==> src/rtl/prim_fifo_n.sv <==
// First-word fall-through FIFO with upstream/downstream valid-ready handshakes,
// a downstream stall mask, synchronous flush and occupancy flags.
module prim_fifo_n #(
  parameter int WIDTH     = 32,
  parameter int DEPTH     = 4,
  parameter int AFULL_LVL = DEPTH - 1
) (
  input  logic                         clk,
  input  logic                         reset,
  output logic                         urdy_o,
  input  logic                         uvld_i,
  input  logic [WIDTH-1:0]             udat_i,
  input  logic                         dstall_i,
  input  logic                         drdy_i,
  output logic                         dvld_o,
  output logic [WIDTH-1:0]             ddat_o,
  input  logic                         flush_i,
  output logic [$clog2(DEPTH+1)-1:0]   count_o,
  output logic                         afull_o,
  output logic                         empty_o
);

  localparam int PW = $clog2(DEPTH);
  localparam int CW = $clog2(DEPTH + 1);

  logic [WIDTH-1:0] mem [DEPTH];
  logic [PW-1:0]    wr_ptr_reg;
  logic [PW-1:0]    rd_ptr_reg;
  logic [CW-1:0]    count_reg;
  logic [CW-1:0]    count_next;
  logic             push;
  logic             pop;

  // Flags come straight from the registered count, so urdy_o has no path from the downstream side.
  assign urdy_o  = (count_reg != CW'(DEPTH));
  assign empty_o = (count_reg == '0);
  assign afull_o = (count_reg >= CW'(AFULL_LVL));
  assign count_o = count_reg;

  assign dvld_o  = !empty_o && !dstall_i;
  assign push    = uvld_i && urdy_o;
  assign pop     = dvld_o && drdy_i;

  // Head entry is read asynchronously to give fall-through with one cycle write-to-read latency.
  assign ddat_o  = mem[rd_ptr_reg];

  always_comb begin
    count_next = count_reg;
    case ({push, pop})
      2'b10:   count_next = count_reg + CW'(1);
      2'b01:   count_next = count_reg - CW'(1);
      default: count_next = count_reg;
    endcase
  end

  always_ff @(posedge clk) begin
    if (!reset) begin
      wr_ptr_reg <= '0;
      rd_ptr_reg <= '0;
      count_reg  <= '0;
    end else if (flush_i) begin
      wr_ptr_reg <= '0;
      rd_ptr_reg <= '0;
      count_reg  <= '0;
    end else begin
      if (push) wr_ptr_reg <= wr_ptr_reg + PW'(1);
      if (pop)  rd_ptr_reg <= rd_ptr_reg + PW'(1);
      count_reg <= count_next;
    end
  end

  // Storage needs no reset; a stray write during flush/reset lands in a slot treated as empty.
  always_ff @(posedge clk) begin
    if (push) mem[wr_ptr_reg] <= udat_i;
  end

endmodule

==> config.mk <==
export PLATFORM = asap7
export DESIGN_NAME = prim_fifo_n
export DESIGN_NICKNAME = d
export VERILOG_FILES = /design/src/rtl/prim_fifo_n.sv
export SDC_FILE = /design/constraint.sdc
export NUM_CORES = 1
export LEC_CHECK = 0
export ABC_AREA = 1
export BUFFER_PORTS_ARGS = -buffer_cell BUFx2_ASAP7_75t_R
export CAP_MARGIN = 20
export CORE_ASPECT_RATIO = 0.9
export CORE_MARGIN = 1
export CORE_UTILIZATION = 40
export CORNER = TC
export DETAILED_ROUTE_END_ITERATION = 16
export GPL_TIMING_DRIVEN = 0
export PLACE_DENSITY = 0.7
export SLEW_MARGIN = 20
export SYNTH_ARGS = -nofsm -noshare
export SYNTH_HDL_FRONTEND = slang
export SYNTH_SLANG_ARGS = --single-unit
==> constraint.sdc <==
# times in ps, capacitances in fF
create_clock -name clk -period 570 [get_ports clk]
set_clock_uncertainty 20 [all_clocks]
set_input_delay 114 -clock clk [delete_from_list [all_inputs] [get_ports clk]]
set_output_delay 114 -clock clk [all_outputs]
set_load 1 [all_outputs]
Word level (Yosys, flattened, before mapping)

Memory sizes are Yosys's and may differ from the RTL's. A register that Yosys moved wholly into a read port is not among the register bits.
Cells that the tools add are included.

Multiplexer cells: 5
Equal/unequal tests: 3
Reduce and logical (&&, ||, !) cells: 8
Bitwise gates (word level): 1
Order comparisons: 1
Add/sub/neg operators: 4

Operator list:

| kind                | number |
|---|---|
| $pmux 3 s2          | 1 |
| $add 2x1->2 const B | 2 |
| $mux 2              | 2 |
| $add 3x1->3 const B | 1 |
| $ge 3x2->1 const B  | 1 |
| $logic_and 1x1->1   | 3 |
| $logic_not 3->1     | 1 |
| $ne 3x3->1 const B  | 1 |
| $sub 3x1->3 const B | 1 |
| $eq 2x1->1 const B  | 1 |
| $eq 2x2->1 const B  | 1 |
| $logic_not 1->1     | 2 |
| $mux 1              | 2 |
| $reduce_bool 2->1   | 1 |
| $reduce_or 2->1     | 1 |
| $not 1->1           | 1 |

Bits in writable memories: 128
Output and inout bits: 39
Bits in registers: 7
Word-level logic and storage cells: 26
Memories: 1

Memory list:

| name | words | width | rd ports | clocked after memory_dff | wr ports | RTL line | source |
|---|---|---|---|---|---|---|---|
| mem  | 4     | 32    | 1        | 1                        | 1        | 26       | `logic [WIDTH-1:0] mem [DEPTH];` |

Depth between registers and ports, before layout

Gate-level depths: netlist of the first run.

Depth after elaboration: 6
Depth in mapped cells: 8

Worst setup path after synthesis of the first run

OpenSTA, ideal clock, no wires.

Path type: reg2out
From: register with a tool-made name
To: output port ddat_o[0]
Path slack: 255.8 ps
Cell stages (with the launch flop): 6
Required time: 436.0 ps
Arrival: 180.2 ps
Cells stage by stage: DFFHQNx1 INVx1 BUFx2 AO21x1 AO21x1 NAND2x1

RTL lines:

| item             | RTL line | source |
|---|---|---|
| end: declaration | 16       | `output logic [WIDTH-1:0] ddat_o,` |

==> results.txt, run 1 <==
CP Capture Type: primary output
Slew Limit Headroom: 76.16%
Reg clk slew, reported paths: 16 ps
Cell Area, Synth: 86.78 sq um
most common cell after layout, fill and taps aside: AO21x1
Compound-Gate Fraction of Synth Area: 28.78%
post-synthesis sequential area ratio: 46.03%
Setup WS post-layout: 118.9 ps
syn_nets: 693
PD cells: 8303 nW/um^2
CP startpoint kind: flop
status: complete, no violations
Remaining DRCs: 0
Global Route Usage Sum: 7.953%
largest net degree at the start of global routing: 17
Crit Path Max Fanout: 10
Reg area: 39.95 sq um
RSZ-0062 raised after global routing: false
number of H-tree levels: 4
max reg flops: 128
Top reg by flops: mem
distinct cell type count after synthesis: 23
CTS tree: built
post-synthesis xor/xnor area fraction: 0%
# diodes: 0
clk buf depth: 2
die area: 279.9 sq um
max cap viols: 0
layout cell share with drive strength beyond 1: 30.58%
HP Class: in -> reg
post-synthesis cell count: 655
initial drt markers: 121
most frequent cells in the layout: 190 x AO21x1, 137 x DFFHQNx1, 101 x BUFx2
Layout Utilization: 47.24%
final cycle utilization of the critical path: 79.14%
Pins Over Slew Limit: 0
Root Driver: BUFx4
Final setup viols: 0
Hold Buf Count CTS: 0
Synth-to-Final Area Change: 16.18%
Post-CTS Setup Repair Bufs: 0
PostCTS Resize Cnt: 0
cts bufs inserted: 17
peak supply drop: 0.002190 V
WS Path Type: reg -> out
Critical Path AT: 317 ps
first-pass GRT wire length: 2.806 mm
worst skew pair latency: 85 ps
Layout fillers: 1133
Yosys reg bits: 137
vias in the first global route: 5515
DR WL/cell: 2.101 um
fmax: 2217 MHz
Vias/cell: 6.865
post-route minimum period: 451.1 ps
worst-margin pin slew: 76.28 ps
Die Span Y: 15.97 um
synth warn: 1
CTS sink count: 137
Post-Route Setup TNS: 0 ps
IO Port Bufs: 76
# nets final: 788
I/O pins: 77
Fin. Hold Viols: 0
via count: 5931
DPL Wire Length: 1.246 mm
Die W: 17.53 um
GPL Wtd Cong: 0.5448
combinational family with the most area after synthesis: compound AO/OA/AOI/OAI gates
area of the multi-input gates: 41.73 sq um
core box area: 213.4 sq um
WL final: 1.815 mm
worst slack, placed: 210.6 ps
adder-cell area share of the yosys netlist: 0%
Leak: 91.30 nW
Pre-antenna DRT Iters: 4
Simple-Gate Fraction of Synth Area: 19.30%
Initial Util: 40.66%
gr ovfl total: 0
number of cell rows: 51
antenna violation net count after detailed routing: 0
worst endpoint required time: 436 ps
Mean Syn Cell Area: 0.1325 sq um
==> final timing paths <==
check / start / endpoint / slack [ps] / cells past startpoint
worst max register to register: count_o[0] / mem[1][15] / 246 / 6
worst max-delay path: flop / ddat_o[0] / 119 / 6
worst min register to register: rd_ptr_reg[1] / flop / 44 / 1
worst min-delay path: udat_i[5] / mem[2][5] / 34 / 2
==> routing by layer <==
metal / track usage, % / routed length, um / vias up
M7: 0 / 0 / -
M6: 0 / 0 / 0
M5: 2.151 / 47 / 0
M4: 2.883 / 162 / 55
M3: 14.11 / 799 / 300
M2: 20.05 / 805 / 3194
M1: - / - / 2382
==> power breakdown <==
part	leakage [nW]	total, mW	switching (mW)	internal, mW
clock	8.05	0.301	0.117	0.184
sequential	30.7	0.395	0.0325	0.362
combinational	52.6	0.141	0.0547	0.0866
total	91.3	0.837	0.204	0.633
==> metrics by stage <==
step | total power, mW | hold slack, ps | area (sq um) | instances
final | 0.8371 | 34.34 | 100.8 | 864
after detailed placement | 0.5442 | 44.85 | 95.29 | 833
after CTS | 0.8399 | 34.88 | 100.8 | 864
after global routing | 0.8582 | 30.43 | 100.8 | 864
after global placement | 0.5431 | 44.92 | 95.29 | 833
after floorplan | 0.5149 | 43.37 | 86.78 | 655
==> synthesized netlist by cell type <==
cell type | instances | area, sq um
OA21x2 | 67 | 6.838
AOI21x1 | 3 | 0.3499
INVx1 | 13 | 0.5686
OR3x1 | 1 | 0.08748
AND2x4 | 1 | 0.1458
NOR2x2 | 1 | 0.1458
OAI21x1 | 5 | 0.5832
AOI211x1 | 1 | 0.1750
INVx2 | 1 | 0.05832
AO21x1 | 190 | 16.62
NOR2x1 | 74 | 6.474
BUFx4f | 2 | 0.2333
AO21x2 | 4 | 0.4082
NAND3x1 | 1 | 0.1604
NAND2x1 | 100 | 8.748
DFFHQNx1 | 137 | 39.95
AND3x1 | 4 | 0.3499
NAND2x2 | 2 | 0.2916
BUFx12f | 3 | 0.7873
AND2x2 | 4 | 0.3499
BUFx3 | 12 | 1.050
BUFx6f | 4 | 0.5832
BUFx2 | 25 | 1.823
==> critical path, stage by stage, from the launching register on <==
cell and delay, ps:
DFFHQNx1 70, INVx1 29, BUFx2 41, AO21x1 28
AO21x1 23, NAND2x1 17, BUFx2 22
==> cell type report <==
| class | count | share of cell area (%) |
|---|---|---|
| flip-flops and latches | 137 | 39.62 |
| plain buffers | 46 | 4.440 |
| repair buffers | 76 | 5.495 |
| inverters | 14 | 0.6218 |
| well taps | 102 | 2.950 |
| clock buffers | 25 | 4.931 |
| multi-input cells | 458 | 41.39 |
| clock inverters | 6 | 0.5495 |
==> logic make-up after synthesis <==
kind of cell / Yosys count
flops: 137
simple gates: 188
compound gates: 270
buf+inv: 60
Power figures use the tool's default switching activity.
==> run 2: changes to the inputs <==
--- a/config.mk
+++ b/config.mk
@@ -5,7 +5,7 @@
 export SDC_FILE = /design/constraint.sdc
 export NUM_CORES = 1
 export LEC_CHECK = 0
-export ABC_AREA = 1
+export ABC_AREA = 0
 export BUFFER_PORTS_ARGS = -buffer_cell BUFx2_ASAP7_75t_R
 export CAP_MARGIN = 20
 export CORE_ASPECT_RATIO = 0.9
==> constraint.sdc (replaced) <==
# times in ps, capacitances in fF
create_clock -name clk -period 460 [get_ports clk]
set_clock_uncertainty 20 [all_clocks]
set_input_delay 92 -clock clk [delete_from_list [all_inputs] [get_ports clk]]
set_output_delay 92 -clock clk [all_outputs]
set_load 1 [all_outputs]
==> run 2 against run 1 <==
Against the previous run: first-iteration DRC count is 23% higher; utilization shrank 0.61 points; wire length increased by 13%; setup slack worse by 95 ps; cell count rose by 13%; die area up 8.9%; largest power group unchanged.
==> results.txt, run 2 <==
RSZ-0062 raised after global routing: false (unchanged)
Layout Utilization: 46.63% (was 47.24%)
Top reg by flops: mem (unchanged)
CTS tree: built (unchanged)
Remaining DRCs: 0 (unchanged)
Vias/cell: 6.860 (was 6.865)
cts bufs inserted: 17 (unchanged)
Pins Over Slew Limit: 0 (unchanged)
Initial Util: 40.33% (was 40.66%)
post-synthesis cell count: 760 (was 655)
Placed Area: 104.1 sq um (was 95.29 sq um)
Mean Syn Cell Area: 0.1258 sq um (was 0.1325 sq um)
initial drt markers: 149 (was 121)
largest cells by area after synthesis: DFFHQNx1 42%, AO21x2 9.3%, AO21x1 6.9%, NOR2x1 6.0%, NAND2x1 5.9% (was DFFHQNx1 46%, AO21x1 19%, NAND2x1 10%, OA21x2 7.9%, NOR2x1 7.5%)
most frequent cells in the layout: 137 x DFFHQNx1, 104 x INVx1, 101 x BUFx2 (was 190 x AO21x1, 137 x DFFHQNx1, 101 x BUFx2)
via count: 6682 (was 5931)
Yosys top cell area share: 41.80% (was 46.03%)
die area: 304.8 sq um (was 279.9 sq um)
Layout fillers: 1263 (was 1133)
vias in the first global route: 6032 (was 5515)
CTS sink count: 137 (unchanged)
CP Capture Type: primary output (unchanged)
Leak: 104.8 nW (was 91.30 nW)
Die Span Y: 16.66 um (was 15.97 um)
peak supply drop: 0.003677 V (was 0.002190 V)
antenna violation net count after detailed routing: 0 (unchanged)
Yosys reg bits: 137 (unchanged)
max reg flops: 128 (unchanged)
gr ovfl total: 0 (unchanged)
GPL Wtd Cong: 0.5440 (was 0.5448)
Die W: 18.29 um (was 17.53 um)
DR WL/cell: 2.109 um (was 2.101 um)
Critical Path AT: 324 ps (was 317 ps)
area leader, netlist: DFFHQNx1 (unchanged)
async set or reset register ratio after synthesis: 0% (unchanged)
max cap viols: 0 (unchanged)
status: complete, no violations (unchanged)
worst endpoint required time: 348 ps (was 436 ps)
post-route minimum period: 436.3 ps
clk buf depth: 2 (unchanged)
WL final: 2.054 mm (was 1.815 mm)
Post-Route Setup TNS: 0 ps (unchanged)
most frequent cells after synthesis: 137 x DFFHQNx1, 104 x INVx1, 87 x AO21x2 (was 190 x AO21x1, 137 x DFFHQNx1, 100 x NAND2x1)
final cycle utilization of the critical path: 94.85%
worst slack, placed: 115.4 ps (was 210.6 ps)
Cell Area, Synth: 95.57 sq um (was 86.78 sq um)
synth warn: 1 (unchanged)
DPL Wire Length: 1.381 mm (was 1.246 mm)
Crit Path Max Fanout: 10 (unchanged)
Fin. Hold Viols: 0 (unchanged)
core box area: 237.0 sq um (was 213.4 sq um)
I/O pins: 77 (unchanged)
Placed Instances: 942 (was 833)
non-filler instance count after layout: 974 (was 864)
# diodes: 0 (unchanged)
most frequent cell after synthesis: DFFHQNx1 (was AO21x1)
post-synthesis sequential area ratio: 41.80% (was 46.03%)
CP startpoint kind: flop (unchanged)
PostCTS Resize Cnt: 0 (unchanged)
WS Path Type: reg -> out (unchanged)
layout cell share with drive strength beyond 1: 40.18% (was 30.58%)
PD cells: 9997 nW/um^2 (was 8303 nW/um^2)
fmax: 2292 MHz
Synth-to-Final Area Change: 15.62% (was 16.18%)
ys flop type: DFFHQNx1 (unchanged)
Design Area, Final: 110.5 sq um (was 100.8 sq um)
Final setup viols: 0 (unchanged)
largest net degree at the start of global routing: 17 (unchanged)
Setup WS post-layout: 23.70 ps (was 118.9 ps)
most common cell after layout, fill and taps aside: DFFHQNx1 (was AO21x1)
Post-CTS Setup Repair Bufs: 0 (unchanged)
Root Driver: BUFx4 (unchanged)
IO Port Bufs: 74 (was 76)
worst skew pair latency: 84 ps (was 85 ps)
Slew Limit Headroom: 76.61% (was 76.16%)
worst-margin pin slew: 74.84 ps (was 76.28 ps)
number of H-tree levels: 4 (unchanged)
# nets final: 891 (was 788)
Global Route Usage Sum: 8.142% (was 7.953%)
distinct cell type count after synthesis: 31 (was 23)
HP Class: in -> reg (unchanged)
Pre-antenna DRT Iters: 4 (unchanged)
Hold Buf Count CTS: 0 (unchanged)
Reg clk slew, reported paths: 16 ps (about the same)
number of cell rows: 54 (was 51)
first-pass GRT wire length: 3.121 mm (was 2.806 mm)
syn_nets: 798 (was 693)
==> run 2: cell types whose count changed after synthesis, moves of 30 or more <==
cell	delta
AND3x1	+59
AO21x1	-115
AO21x2	+83
INVx1	+91
NAND2x1	-36
OA211x2	+38
OA21x2	-30
==> run 2: power by group <==
part | switching, mW | internal (mW) | leakage, nW
registers | 0.0317 | 0.439 | 30.8
logic | 0.0788 | 0.130 | 64.4
clock network | 0.155 | 0.270 | 9.54
==> run 2: cells by family after synthesis <==
kind of cell,Yosys count,synth area share [%]
AOI/OAI and AO/OA,241,25.23
xor gates and xnor gates,4,0.6865
buffers and inverters,166,12.56
DFF,137,41.80
and+or+nand+nor,212,19.73
==> run 2: final cells by class <==
class                   instances  area [sq um]  area share, %
flip-flops and latches        137         39.95          36.15
inverters                     105         4.607          4.169
multi-input cells             457         43.62          39.48
repair buffers                 74         5.395          4.882
clock inverters                 8        0.7436         0.6729
plain buffers                  61         7.392          6.690
clock buffers                  24         5.642          5.106
well taps                     108         3.149          2.850
==> run 2: per-stage QoR <==
stage / hold WS, ps / power, mW
CTS: 11.79 / 1.107
global route: 8.278 / 1.131
floorplan: 43.64 / 0.6539
finish: 11.65 / 1.105
detailed placement: 45.64 / 0.6902
global placement: 45.51 / 0.6887
==> run 2: path summary, 6_finish.rpt <==
kind	end	slack (ps)	cells after the start	startpoint
setup reg to reg	mem[2][11]	187	6	count_o[1]
hold / removal	mem[3][25]	12	2	udat_i[25]
hold reg to reg	mem[2][0]	47	2	mem[2][0]
setup / recovery	ddat_o[30]	24	6	flop
==> run 2: routing by layer <==
layer  vias up  part of all wire (%)  wire [um]  track usage, %
M3         397                    45        921           15.04
M1        2665                     -          -               -
M7           -                     0          0               0
M5           2                   2.3         48           1.832
M2        3561                    42        864           19.87
M6           0                 0.049          1         0.06119
M4          57                    11        219           3.122
==> run 2: worst max-delay path: stages, from the launching register on <==
cell	delay [ps]
DFFHQNx1	57
BUFx2	35
BUFx2	50
NAND2x1	13
OA211x2	37
AO21x1	25
BUFx2	21
==> run 3: changes to the inputs <==
--- a/config.mk
+++ b/config.mk
@@ -8,7 +8,6 @@
 export ABC_AREA = 0
 export BUFFER_PORTS_ARGS = -buffer_cell BUFx2_ASAP7_75t_R
 export CAP_MARGIN = 20
-export CORE_ASPECT_RATIO = 0.9
 export CORE_MARGIN = 1
 export CORE_UTILIZATION = 40
 export CORNER = TC
==> constraint.sdc (replaced) <==
# times in ps, capacitances in fF
create_clock -name clk -period 560 [get_ports clk]
set_clock_uncertainty 20 [all_clocks]
set_input_delay 112 -clock clk [delete_from_list [all_inputs] [get_ports clk]]
set_output_delay 112 -clock clk [all_outputs]
set_load 1 [all_outputs]
==> run 3 against run 2 <==
Against the previous run: clock power fell by 28%; wire length fell by 0.58%; sequential share of layout area rose by 0.20 points; largest cell class unchanged.
==> results.txt, run 3 (synthesis gave the netlist of run 2 again) <==
status: complete, no violations (unchanged)
PostCTS Resize Cnt: 0 (unchanged)
non-filler instance count after layout: 976 (was 974)
Pins Over Slew Limit: 0 (unchanged)
worst skew pair latency: 83 ps (was 84 ps)
CTS tree: built (unchanged)
Initial Util: 41.07% (was 40.33%)
# diodes: 0 (unchanged)
max cap viols: 0 (unchanged)
Hold EP: mem[3][29] (was mem[3][25])
peak supply drop: 0.002245 V (was 0.003677 V)
M4 wire len: 157 um (was 219 um)
PD cells: 7872 nW/um^2 (was 9997 nW/um^2)
wl on M2: 875 um (was 864 um)
Fin. Hold Viols: 0 (unchanged)
Hold Crit Depth: 2 (unchanged)
Critical Path AT: 325 ps (was 324 ps)
DPL Wire Length: 1.382 mm (was 1.381 mm)
hold_sp: udat_i[29] (was udat_i[25])
DR WL/cell: 2.092 um (was 2.109 um)
clk buf depth: 2 (unchanged)
Reg clk slew, reported paths: 16 ps (about the same)
CP Capture Type: primary output (unchanged)
Final setup viols: 0 (unchanged)
Vias/cell: 6.676 (was 6.860)
Hold Buf Count CTS: 0 (unchanged)
reg2reg start: count_o[1] (unchanged)
fmax: 2189 MHz
worst-margin pin slew: 71.84 ps (was 74.84 ps)
Die Span Y: 17.46 um (was 16.66 um)
number of H-tree levels: 4 (unchanged)
post-route minimum period: 456.9 ps
HP Class: in -> reg (unchanged)
Crit Path Max Fanout: 10 (unchanged)
worst endpoint required time: 428 ps (was 348 ps)
WS Path Type: reg -> out (unchanged)
cts bufs inserted: 17 (unchanged)
GPL Wtd Cong: 0.5511 (was 0.5440)
vias in the first global route: 6026 (was 6032)
number of cell rows: 56 (was 54)
via count: 6516 (was 6682)
most frequent cells in the layout: 137 x DFFHQNx1, 104 x INVx1, 102 x BUFx2 (was 137 x DFFHQNx1, 104 x INVx1, 101 x BUFx2)
most common cell after layout, fill and taps aside: DFFHQNx1 (unchanged)
Root Driver: BUFx4 (unchanged)
RSZ-0062 raised after global routing: false (unchanged)
layout cell share with drive strength beyond 1: 40.05% (was 40.18%)
die area: 304.7 sq um (was 304.8 sq um)
largest net degree at the start of global routing: 17 (unchanged)
Slew Limit Headroom: 77.55% (was 76.61%)
Worst R2R Setup Slack: 288 ps (was 187 ps)
Remaining DRCs: 0 (unchanged)
first-pass GRT wire length: 3.136 mm (was 3.121 mm)
final cycle utilization of the critical path: 81.58%
Global Route Usage Sum: 8.326% (was 8.142%)
FF-to-FF End: mem[2][2] (was mem[2][11])
initial drt markers: 176 (was 149)
Die W: 17.46 um (was 18.29 um)
CP startpoint kind: flop (unchanged)
antenna violation net count after detailed routing: 0 (unchanged)
I/O pins: 77 (unchanged)
Layout fillers: 1240 (was 1263)
Post-Route Setup TNS: 0 ps (unchanged)
Placed Instances: 946 (was 942)
gr ovfl total: 0 (unchanged)
Top reg by flops: mem (unchanged)
Tot Pwr: 865.1 uW (was 1.105 mW)
max reg flops: 128 (unchanged)
Leak: 103.2 nW (was 104.8 nW)
M3 WL post-DR: 946 um (was 921 um)
WL final: 2.042 mm (was 2.054 mm)
CTS sink count: 137 (unchanged)
Pre-antenna DRT Iters: 4 (unchanged)
Reg2Reg Depth: 6 (unchanged)
# nets final: 891 (unchanged)
Synth-to-Final Area Change: 14.98% (was 15.62%)
IO Port Bufs: 74 (unchanged)
core box area: 232.7 sq um (was 237.0 sq um)
Post-CTS Setup Repair Bufs: 0 (unchanged)
==> run 3: how the worst max path moves through the flow <==
stage / slack (ps) / to / from / depth (start not counted)
3_3_place_gp: 196 / ddat_o[30] / flop / 6
2_1_floorplan: 237 / ddat_o[6] / flop / 5
5_1_grt: 91 / ddat_o[27] / flop / 6
3_5_place_dp: 194 / ddat_o[0] / flop / 6
6_report: 103 / ddat_o[27] / flop / 6
4_1_cts: 104 / ddat_o[0] / flop / 6
==> run 3: per-stage QoR <==
| step | hold slack (ps) | instance area, sq um | setup WS (ps) | utilization, % |
|---|---|---|---|---|
| floorplan | 43.64 | 95.57 | 236.7 | - |
| global placement | 45.42 | 104.2 | 196.4 | 44.79 |
| detailed placement | 45.55 | 104.2 | 194.5 | 44.79 |
| CTS | 31.66 | 109.9 | 104.1 | 47.22 |
| global route | 29.07 | 109.9 | 91.25 | 47.22 |
| finish | 33.03 | 109.9 | 103.1 | 47.22 |
==> run 3: power by group <==
group,internal [mW],total [mW],switching [mW],leakage (nW)
Clock,0.186,0.307,0.121,7.99
Combinational,0.107,0.171,0.0644,64.4
Sequential,0.361,0.387,0.0259,30.8
==> run 3: routing by layer <==
metal  part of all wire [%]  up-vias  GRT usage (%)
M3                       46      290          15.88
M6                        0        0              0
M7                        0        -              0
M5                      3.0        0          2.251
M2                       43     3506          20.14
M4                      7.7       58          2.485
M1                        -     2662              -
==> run 3: worst max-delay path, cell delays in order (launching register included) <==
cell and delay, ps:
DFFHQNx1 56, BUFx2 34, BUFx2 49, NAND2x1 15, OA211x2 39, AO21x1 24, BUFx2 20
==> run 3: area by class of cell <==
cell class | instances | area [sq um] | area share, %
clock buffers | 23 | 4.841 | 4.405
inverters | 105 | 4.607 | 4.193
well taps | 112 | 3.266 | 2.972
multi-input cells | 457 | 43.62 | 39.70
repair buffers | 74 | 5.395 | 4.909
flip-flops and latches | 137 | 39.95 | 36.35
clock inverters | 7 | 0.8165 | 0.7430
plain buffers | 61 | 7.392 | 6.727
